[config.mk]
export PLATFORM = ihp-sg13g2
export DESIGN_NAME = median3_filter_flat
export DESIGN_NICKNAME = d
export VERILOG_FILES = /design/src/rtl/median_pkg.sv /design/src/rtl/median3_filter_if.sv /design/src/rtl/median3_core.sv /design/src/rtl/median3_filter.sv /design/src/flat_wrapper.sv
export SDC_FILE = /design/constraint.sdc
export NUM_CORES = 1
export LEC_CHECK = 0
export BUFFER_PORTS_ARGS = -buffer_cell sg13g2_buf_2
export CORE_MARGIN = 35
export CORE_UTILIZATION = 45
export DETAILED_ROUTE_END_ITERATION = 12
export PLACE_DENSITY = 0.71
export SLEW_MARGIN = 10
export SYNTH_ARGS = -nofsm -noshare
export SYNTH_HDL_FRONTEND = slang
export SYNTH_SLANG_ARGS = --single-unit
[constraint.sdc]
create_clock -name clk -period 6.71 [get_ports clk]
set_input_delay 1.342 -clock clk [delete_from_list [all_inputs] [get_ports clk]]
set_output_delay 1.342 -clock clk [all_outputs]
set_load 0.005 [all_outputs]
[src/rtl/median_pkg.sv]
// Shared definitions for the 3-tap median filter.
//   DATA_W       : sample width
//   fill_state_e : window fill level; the encoding doubles as the sample count
package median_pkg;

   localparam int DATA_W = 8;

   typedef enum logic [1:0] {
      EMPTY = 2'd0,
      ONE   = 2'd1,
      TWO   = 2'd2,
      FULL  = 2'd3
   } fill_state_e;

endpackage

[src/rtl/median3_filter_if.sv]
// Streaming bundle for median3_filter.
//   in_valid/in_data/in_ready    : upstream sample handshake
//   flush                        : synchronous window discard
//   out_valid/out_data/out_ready : downstream result handshake
//   win_cnt                      : samples currently held in the window
// slave  : the filter side
// master : the source/sink side
interface median3_filter_if;
   import median_pkg::*;

   logic              in_valid;
   logic [DATA_W-1:0] in_data;
   logic              in_ready;
   logic              flush;
   logic              out_valid;
   logic [DATA_W-1:0] out_data;
   logic              out_ready;
   logic [1:0]        win_cnt;

   modport slave (
      input  in_valid, in_data, flush, out_ready,
      output in_ready, out_valid, out_data, win_cnt
   );

   modport master (
      output in_valid, in_data, flush, out_ready,
      input  in_ready, out_valid, out_data, win_cnt
   );

endinterface

[src/rtl/median3_core.sv]
// Purely combinational unsigned median of three.
//   a_i, b_i, c_i : operands
//   med_o         : median value; with a repeated operand the repeat wins
module median3_core
   import median_pkg::*;
(
   input  logic [DATA_W-1:0] a_i,
   input  logic [DATA_W-1:0] b_i,
   input  logic [DATA_W-1:0] c_i,
   output logic [DATA_W-1:0] med_o
);

   logic [DATA_W-1:0] lo_ab;
   logic [DATA_W-1:0] hi_ab;
   logic [DATA_W-1:0] hi_c;

   // median = max(min(a,b), min(max(a,b), c))
   always_comb begin
      lo_ab = (a_i < b_i) ? a_i : b_i;
      hi_ab = (a_i < b_i) ? b_i : a_i;
      hi_c  = (hi_ab < c_i) ? hi_ab : c_i;
      med_o = (lo_ab < hi_c) ? hi_c : lo_ab;
   end

endmodule

[src/rtl/median3_filter.sv]
// Sliding 3-sample median filter with valid/ready handshakes on both sides.
//   clk : rising-edge clock
//   rst : asynchronous active-high reset
//   bus : median3_filter_if.slave (sample in, result out, flush, win_cnt)
//
// state | meaning
// EMPTY | no samples in window
// ONE   | one sample in window
// TWO   | two samples in window
// FULL  | three samples; every further accept yields a result
module median3_filter
   import median_pkg::*;
(
   input  logic              clk,
   input  logic              rst,
   median3_filter_if.slave   bus
);

   fill_state_e       state_q, state_d;
   logic [DATA_W-1:0] w0_q, w1_q, w2_q;
   logic [DATA_W-1:0] w0_d, w1_d, w2_d;
   logic              out_valid_q, out_valid_d;
   logic [DATA_W-1:0] out_data_q, out_data_d;
   logic              in_ready;
   logic              accept;
   logic              load;
   logic [DATA_W-1:0] median;

   // flush blocks acceptance, so it cannot combine with a new sample
   assign in_ready = (~out_valid_q | bus.out_ready) & ~bus.flush;
   assign accept   = bus.in_valid & in_ready;

   // median of the incoming sample and the two that shift into w1/w2
   median3_core u_core (
      .a_i   (bus.in_data),
      .b_i   (w0_q),
      .c_i   (w1_q),
      .med_o (median)
   );

   always_ff @(posedge clk or posedge rst) begin
      if (rst) begin
         state_q <= EMPTY;
      end else begin
         state_q <= state_d;
      end
   end

   always_comb begin
      state_d = state_q;
      if (bus.flush) begin
         state_d = EMPTY;
      end else if (accept) begin
         case (state_q)
            EMPTY:   state_d = ONE;
            ONE:     state_d = TWO;
            default: state_d = FULL;
         endcase
      end
   end

   always_comb begin
      w0_d        = w0_q;
      w1_d        = w1_q;
      w2_d        = w2_q;
      out_valid_d = out_valid_q;
      out_data_d  = out_data_q;
      load        = accept & ((state_q == TWO) | (state_q == FULL));

      if (accept) begin
         w0_d = bus.in_data;
         w1_d = w0_q;
         w2_d = w1_q;
      end

      if (load) begin
         out_valid_d = 1'b1;
         out_data_d  = median;
      end else if (out_valid_q & bus.out_ready) begin
         out_valid_d = 1'b0;
      end
   end

   always_ff @(posedge clk or posedge rst) begin
      if (rst) begin
         w0_q        <= '0;
         w1_q        <= '0;
         w2_q        <= '0;
         out_valid_q <= 1'b0;
         out_data_q  <= '0;
      end else begin
         w0_q        <= w0_d;
         w1_q        <= w1_d;
         w2_q        <= w2_d;
         out_valid_q <= out_valid_d;
         out_data_q  <= out_data_d;
      end
   end

   assign bus.in_ready  = in_ready;
   assign bus.out_valid = out_valid_q;
   assign bus.out_data  = out_data_q;
   assign bus.win_cnt   = state_q;

endmodule

[src/flat_wrapper.sv]
// flat-port wrapper written by rule: the top's interface ports become plain ports
module median3_filter_flat import median_pkg::*;
  (clk, rst, bus_in_valid, bus_in_data, bus_flush, bus_out_ready, bus_in_ready, bus_out_valid, bus_out_data, bus_win_cnt);
  median3_filter_if bus_i ();
  input  logic clk;
  input  logic rst;
  input wire logic [$bits(bus_i.in_valid)-1:0] bus_in_valid;
  input wire logic [$bits(bus_i.in_data)-1:0] bus_in_data;
  input wire logic [$bits(bus_i.flush)-1:0] bus_flush;
  input wire logic [$bits(bus_i.out_ready)-1:0] bus_out_ready;
  output wire logic [$bits(bus_i.in_ready)-1:0] bus_in_ready;
  output wire logic [$bits(bus_i.out_valid)-1:0] bus_out_valid;
  output wire logic [$bits(bus_i.out_data)-1:0] bus_out_data;
  output wire logic [$bits(bus_i.win_cnt)-1:0] bus_win_cnt;
  assign bus_i.in_valid = bus_in_valid;
  assign bus_i.in_data = bus_in_data;
  assign bus_i.flush = bus_flush;
  assign bus_i.out_ready = bus_out_ready;
  assign bus_in_ready = bus_i.in_ready;
  assign bus_out_valid = bus_i.out_valid;
  assign bus_out_data = bus_i.out_data;
  assign bus_win_cnt = bus_i.win_cnt;
  median3_filter u_core (.clk(clk), .rst(rst), .bus(bus_i));
endmodule
# Word level (Yosys, flattened, before mapping)
# Index checks and enable logic that the tools add are counted.
[word_totals]
regBits = 27
in_bits = 13
out_inout_bits = 12
wordCells = 31
[classes]
magnitude_cmp = 3
n_eq_ne = 3
n_mux = 9
bitwise = 8
reduce_logical = 3
[ops]
columns = ["cell", "n"]
rows = [
  ["$mux 8", 4],
  ["$lt 8x8->1", 3],
  ["$and 1x1->1", 4],
  ["$eq 2x2->1 const B", 2],
  ["$mux 2", 2],
  ["$pmux 2 s2", 1],
  ["$reduce_bool 2->1", 2],
  ["$eq 2x1->1 const B", 1],
  ["$logic_not 2->1", 1],
  ["$mux 1", 2],
  ["$not 1->1", 2],
  ["$or 1x1->1", 2],
]

# Depth between registers and ports, before layout
[logic_depth]
depth_word = 6
ltp_mapped = 17
depth_no_buf = 13

# Modules after synthesis
# Synthesis repeated with hierarchy kept, for this count alone.
[hier_totals]
hier_cells = 287
hier_area_um2 = 4174.6
[by_module_without_submodules]
columns = ["mod", "n_inst", "cells_per_inst", "area_per_inst_um2", "seq_area_each_um2"]
rows = [
  ["median3_core", 1, 221, 2231.4, 0.0],
  ["median3_filter", 1, 66, 1943.2, 1322.7],
]

# Worst setup path after synthesis
# Ideal clock, no wire load.
[synth_timing]
path_type = "input to register"
from = "input bus_in_data[2]"
to = "register u_core.out_data_q[4], in the netlist u_core.bus.out_data[4]"
setup_ns = 0.139
arrival_time_ns = 3.399
t_required_ns = 6.571
setup_slack_ns = 3.172
stages = 16
n_path_buf = 3
cell_sequence = "inv_1 -> a221oi_1 -> o21ai_1 -> a221oi_1 -> buf_4 -> buf_8 -> mux2_1 -> or2_1 -> a221oi_1 -> buf_4 -> mux2_1 -> or4_1 -> a21o_1 -> o21ai_1 -> o21ai_1 -> a221oi_1"
[synth_via]
elab_chain_cells = 6
word_cells_on_any_way = 7
classes_between = "order compare: 3; mux: 4"
[synth_rtl]
columns = ["element", "line_no", "source"]
rows = [
  ["from (decl)", "flat_wrapper.sv:8", "input wire logic [$bits(bus_i.in_data)-1:0] bus_in_data;"],
  ["$lt 8x8->1", "median3_core.sv:19, median3_core.sv:20", ""],
  ["$mux 8", "median3_core.sv:20", "hi_ab = (a_i < b_i) ? b_i : a_i;"],
  ["$lt 8x8->1", "median3_core.sv:21", "hi_c = (hi_ab < c_i) ? hi_ab : c_i;"],
  ["$mux 8", "median3_core.sv:21", ""],
  ["$lt 8x8->1", "median3_core.sv:22", "med_o = (lo_ab < hi_c) ? hi_c : lo_ab;"],
  ["$mux 8 *", "median3_core.sv:22", ""],
  ["to (signal assigned)", "median3_filter.sv:96", "out_data_q <= out_data_d;"],
  ["to (decl)", "median3_filter.sv:23", "logic [DATA_W-1:0] out_data_q, out_data_d;"],
]
# Mark *: on every way between the ends. The rest lies on a longest branch, timed or not.
# A chain may end at the register's enable or synchronous reset.

# Worst setup path in the final report
[layout_timing]
from = "input bus_in_data[2]"
to = "register u_core.out_data_q[0], in the netlist u_core.bus.out_data[0]"
# The elaborated chain is that of the path after synthesis.

==> impl_metrics.py <==
metrics = {
    "timing": {
        "setup_tns_ns": 0,
        "maxClockFrequency_mhz": 240.2,
        "period_needed_ns": 4.162,
        "hold_ws_ns": 0.2992,
        "rsz0062_at_grt": "no",
        "setup_viol": 0,
        "slew_headroom_pct": 83.04,
        "drv_fanout": 0,
        "drv_slew": 0,
        "worst_pin_slew_ns": 0.4252,
        "finalHoldViolations": 0,
        "skew_ns": 0.008785,
        "period_share_pct": 62.03,
    },
    "power": {
        "power_frac_comb_pct": 38.9,
        "seqPwrFrac_pct": 50.1,
        "p_clk_share_pct": 11.0,
        "switching_power_uw": 181.0,
        "irDropWorstVdd_mv": 0.9113,
        "sw_frac_of_total_pct": 31.25,
        "power_density_nw_per_um2": 133.1,
        "p_int_uw": 397.9,
        "leakagePower_uw": 0.2772,
    },
    "grt": {
        "grt_max_degree": 9,
        "grt_pass1_wl_mm": 13.38,
        "first_global_vias": 2213,
        "grt_use_total_pct": 4.249,
        "grt_antenna_before_repair": 0,
        "overflow": 0,
    },
    "logic_synthesis": {
        "yosysUniqueCellTypes": 29,
        "ys_ff_latch": 27,
        "netlist_instances": 304,
        "synth-seq-area-share_pct": 32.81,
        "syn_nets": 317,
        "synth_area_um2": 4032,
        "syn_avg_cell_area_um2": 13.26,
        "ys_warn_count": 1,
    },
    "cts": {
        "postCtsHoldBufs": 0,
        "cts_tree": "done",
        "cts_buffers": 5,
        "cts_setup_buffers": 0,
        "clockBufferDepth": 2,
        "clk_pin_slew_ns": 0.06,
        "clock_latency_ns": 0.20,
        "h-tree-depth": 2,
        "cts_num_sinks": 27,
        "cts-root-buf": "buf_4",
        "cts_resized": 0,
    },
    "final_layout": {
        "final_common_cell": "o21ai_1",
        "fin_cells": 342,
        "drive_gt1_share_pct": 9.649,
        "final_cell_mix": "o21ai_1 (44), nand2_1 (42), nor2_1 (40)",
        "diodes": 0,
        "nets": 356,
        "area_growth_pct": 7.921,
        "fillers": 536,
    },
    "hold_path": {
        "hold_path.class": "flop to flop",
        "holdPathStages": 2,
        "whs_endpoint": "u_core.w1_q[4]",
        "min_from": "u_core.w1_q[4]",
    },
    "critical_path": {
        "cp.arrival_ns": 4.23,
        "ff2ff_path_depth": 15,
        "critPathKind": "input port to flop",
        "cp-start-kind": "input port",
        "critical_path.max_fanout": 8,
        "rr_endpoint": "u_core.bus.out_data[0]",
        "r2r_setup_slack_ns": 3.51,
        "end_kind": "flop",
        "rr_startpoint": "u_core.w0_q[4]",
        "critPathRequiredTime_ns": 6.78,
    },
    "placed_design": {
        "gp_congestion": 0.4739,
        "numPortBuffers": 24,
        "placed_cells": 336,
        "dp_hpwl_mm": 6.890,
    },
    "floorplan": {
        "fp.coreArea_um2": 8578,
        "initial_core_util_pct": 47.00,
        "num_rows": 24,
        "io-pin-count": 25,
        "die_h_um": 164.7,
        "die-area_um2": 27110,
        "taps": 0,
        "die_w_um": 164.7,
    },
    "drt": {
        "metal2_length_mm": 4.570,
        "postRouteAntennaNets": 0,
        "routed.top_layer": "Metal4",
        "wl_metal3_mm": 3.677,
        "drcViolationCount": 0,
        "num_vias": 2228,
        "viasPerCell": 6.515,
        "wl_per_cell_um": 24.87,
        "drtIter0Drc": 140,
        "wl_metal4_um": 257,
        "first_pass_iters": 4,
        "finalWirelength_mm": 8.504,
    },
    "outcome": {
        "status": "complete, no violations",
    },
    "job": {
        "drv_cap": 0,
    },
}
[registers in the layout, indices dropped and copies added, names as in the netlist]
| signal | cells |
|---|---|
| u_core.bus.out_data | 8 |
| u_core.w0_q | 8 |
| u_core.bus.win_cnt | 2 |
| u_core.bus.out_valid | 1 |
| u_core.w1_q | 8 |
[through the flow]
step,setup WS [ns],area [µm²],utilization [%],power [µW]
2_1_floorplan,3.172,4032,-,456.3
3_3_place_gp,2.519,4273,49.81,512.4
3_5_place_dp,2.387,4273,49.81,517.4
4_1_cts,2.588,4351,50.72,581.8
5_1_grt,2.381,4351,50.72,614.5
6_report,2.548,4351,50.72,579.2
[synthesized netlist by cell type]
cell | n | share of area, %
a21o_1 | 9 | 2.8
a21o_2 | 1 | 0.36
a21oi_1 | 14 | 3.2
a221oi_1 | 15 | 5.4
a22oi_1 | 3 | 0.81
and2_1 | 6 | 1.4
and3_1 | 2 | 0.63
and4_1 | 2 | 0.72
buf_1 | 6 | 1.1
buf_2 | 2 | 0.45
buf_4 | 2 | 0.72
buf_8 | 1 | 0.59
dfrbpq_1 | 27 | 33
inv_1 | 20 | 2.7
mux2_1 | 23 | 10
nand2_1 | 42 | 7.6
nand2_2 | 2 | 0.54
nand2b_1 | 5 | 1.1
nand3_1 | 3 | 0.68
nand3b_1 | 2 | 0.63
nand4_1 | 1 | 0.27
nor2_1 | 40 | 7.2
nor2b_1 | 14 | 3.2
nor3_1 | 6 | 1.4
nor3_2 | 1 | 0.41
nor4_1 | 2 | 0.54
o21ai_1 | 44 | 9.9
or2_1 | 4 | 0.90
or4_1 | 5 | 1.8
[logic make-up (layout without fill, tap and decap cells)]
logic type | after synthesis | count (layout) | share of synthesized area, %
and+or+nand+nor | 137 | 137 | 28.85
muxes | 23 | 23 | 10.35
DFF | 27 | 27 | 32.81
AOI/OAI and AO/OA | 86 | 86 | 22.46
buffers and inverters | 31 | 69 | 5.536
[power by group through the flow]
stage,clock (µW),combinational (µW),sequential (µW)
6_report,63.8,225,290
5_1_grt,71.6,250,293
4_1_cts,65.9,225,290
3_5_place_dp,0,224,293
3_3_place_gp,0,220,292
2_1_floorplan,0,169,287
[how the worst max path moves through the flow]
stage / from / depth (start not counted) / endpoint
after CTS: bus_in_data[2] / 16 / u_core.bus.out_data[0]
final: bus_in_data[2] / 16 / u_core.bus.out_data[0]
after global placement: bus_in_data[2] / 16 / u_core.bus.out_data[1]
after floorplan: bus_in_data[2] / 16 / u_core.bus.out_data[4]
after global routing: bus_in_data[2] / 16 / u_core.bus.out_data[0]
after detailed placement: bus_in_data[2] / 16 / u_core.bus.out_data[0]
[worst max-delay path: stages]
cell	delay [ns]
buf_2	0.08
inv_1	0.09
a221oi_1	0.18
o21ai_1	0.12
a221oi_1	0.38
buf_1	0.28
mux2_1	0.22
or2_1	0.11
a221oi_1	0.34
buf_1	0.21
or4_1	0.13
a21o_1	0.12
a21o_2	0.14
nand3_1	0.23
o21ai_1	0.16
a221oi_1	0.09
[area by class of cell]
cell class	instances	area, µm²	share of cell area [%]
flip-flops and latches	27	1323	30.40
inverters	20	108.9	2.502
clock inverters	1	5.443	0.1251
multi-input cells	246	2486	57.13
repair buffers	43	355.6	8.173
clock buffers	5	72.58	1.668
[per-layer routing]
metal	vias up	global-route usage, %
Metal1	1165	-
Metal3	48	6.545
Metal5	-	0
Metal2	1015	10.92
Metal4	0	0
No activity file was read; power rests on OpenSTA's default activity.
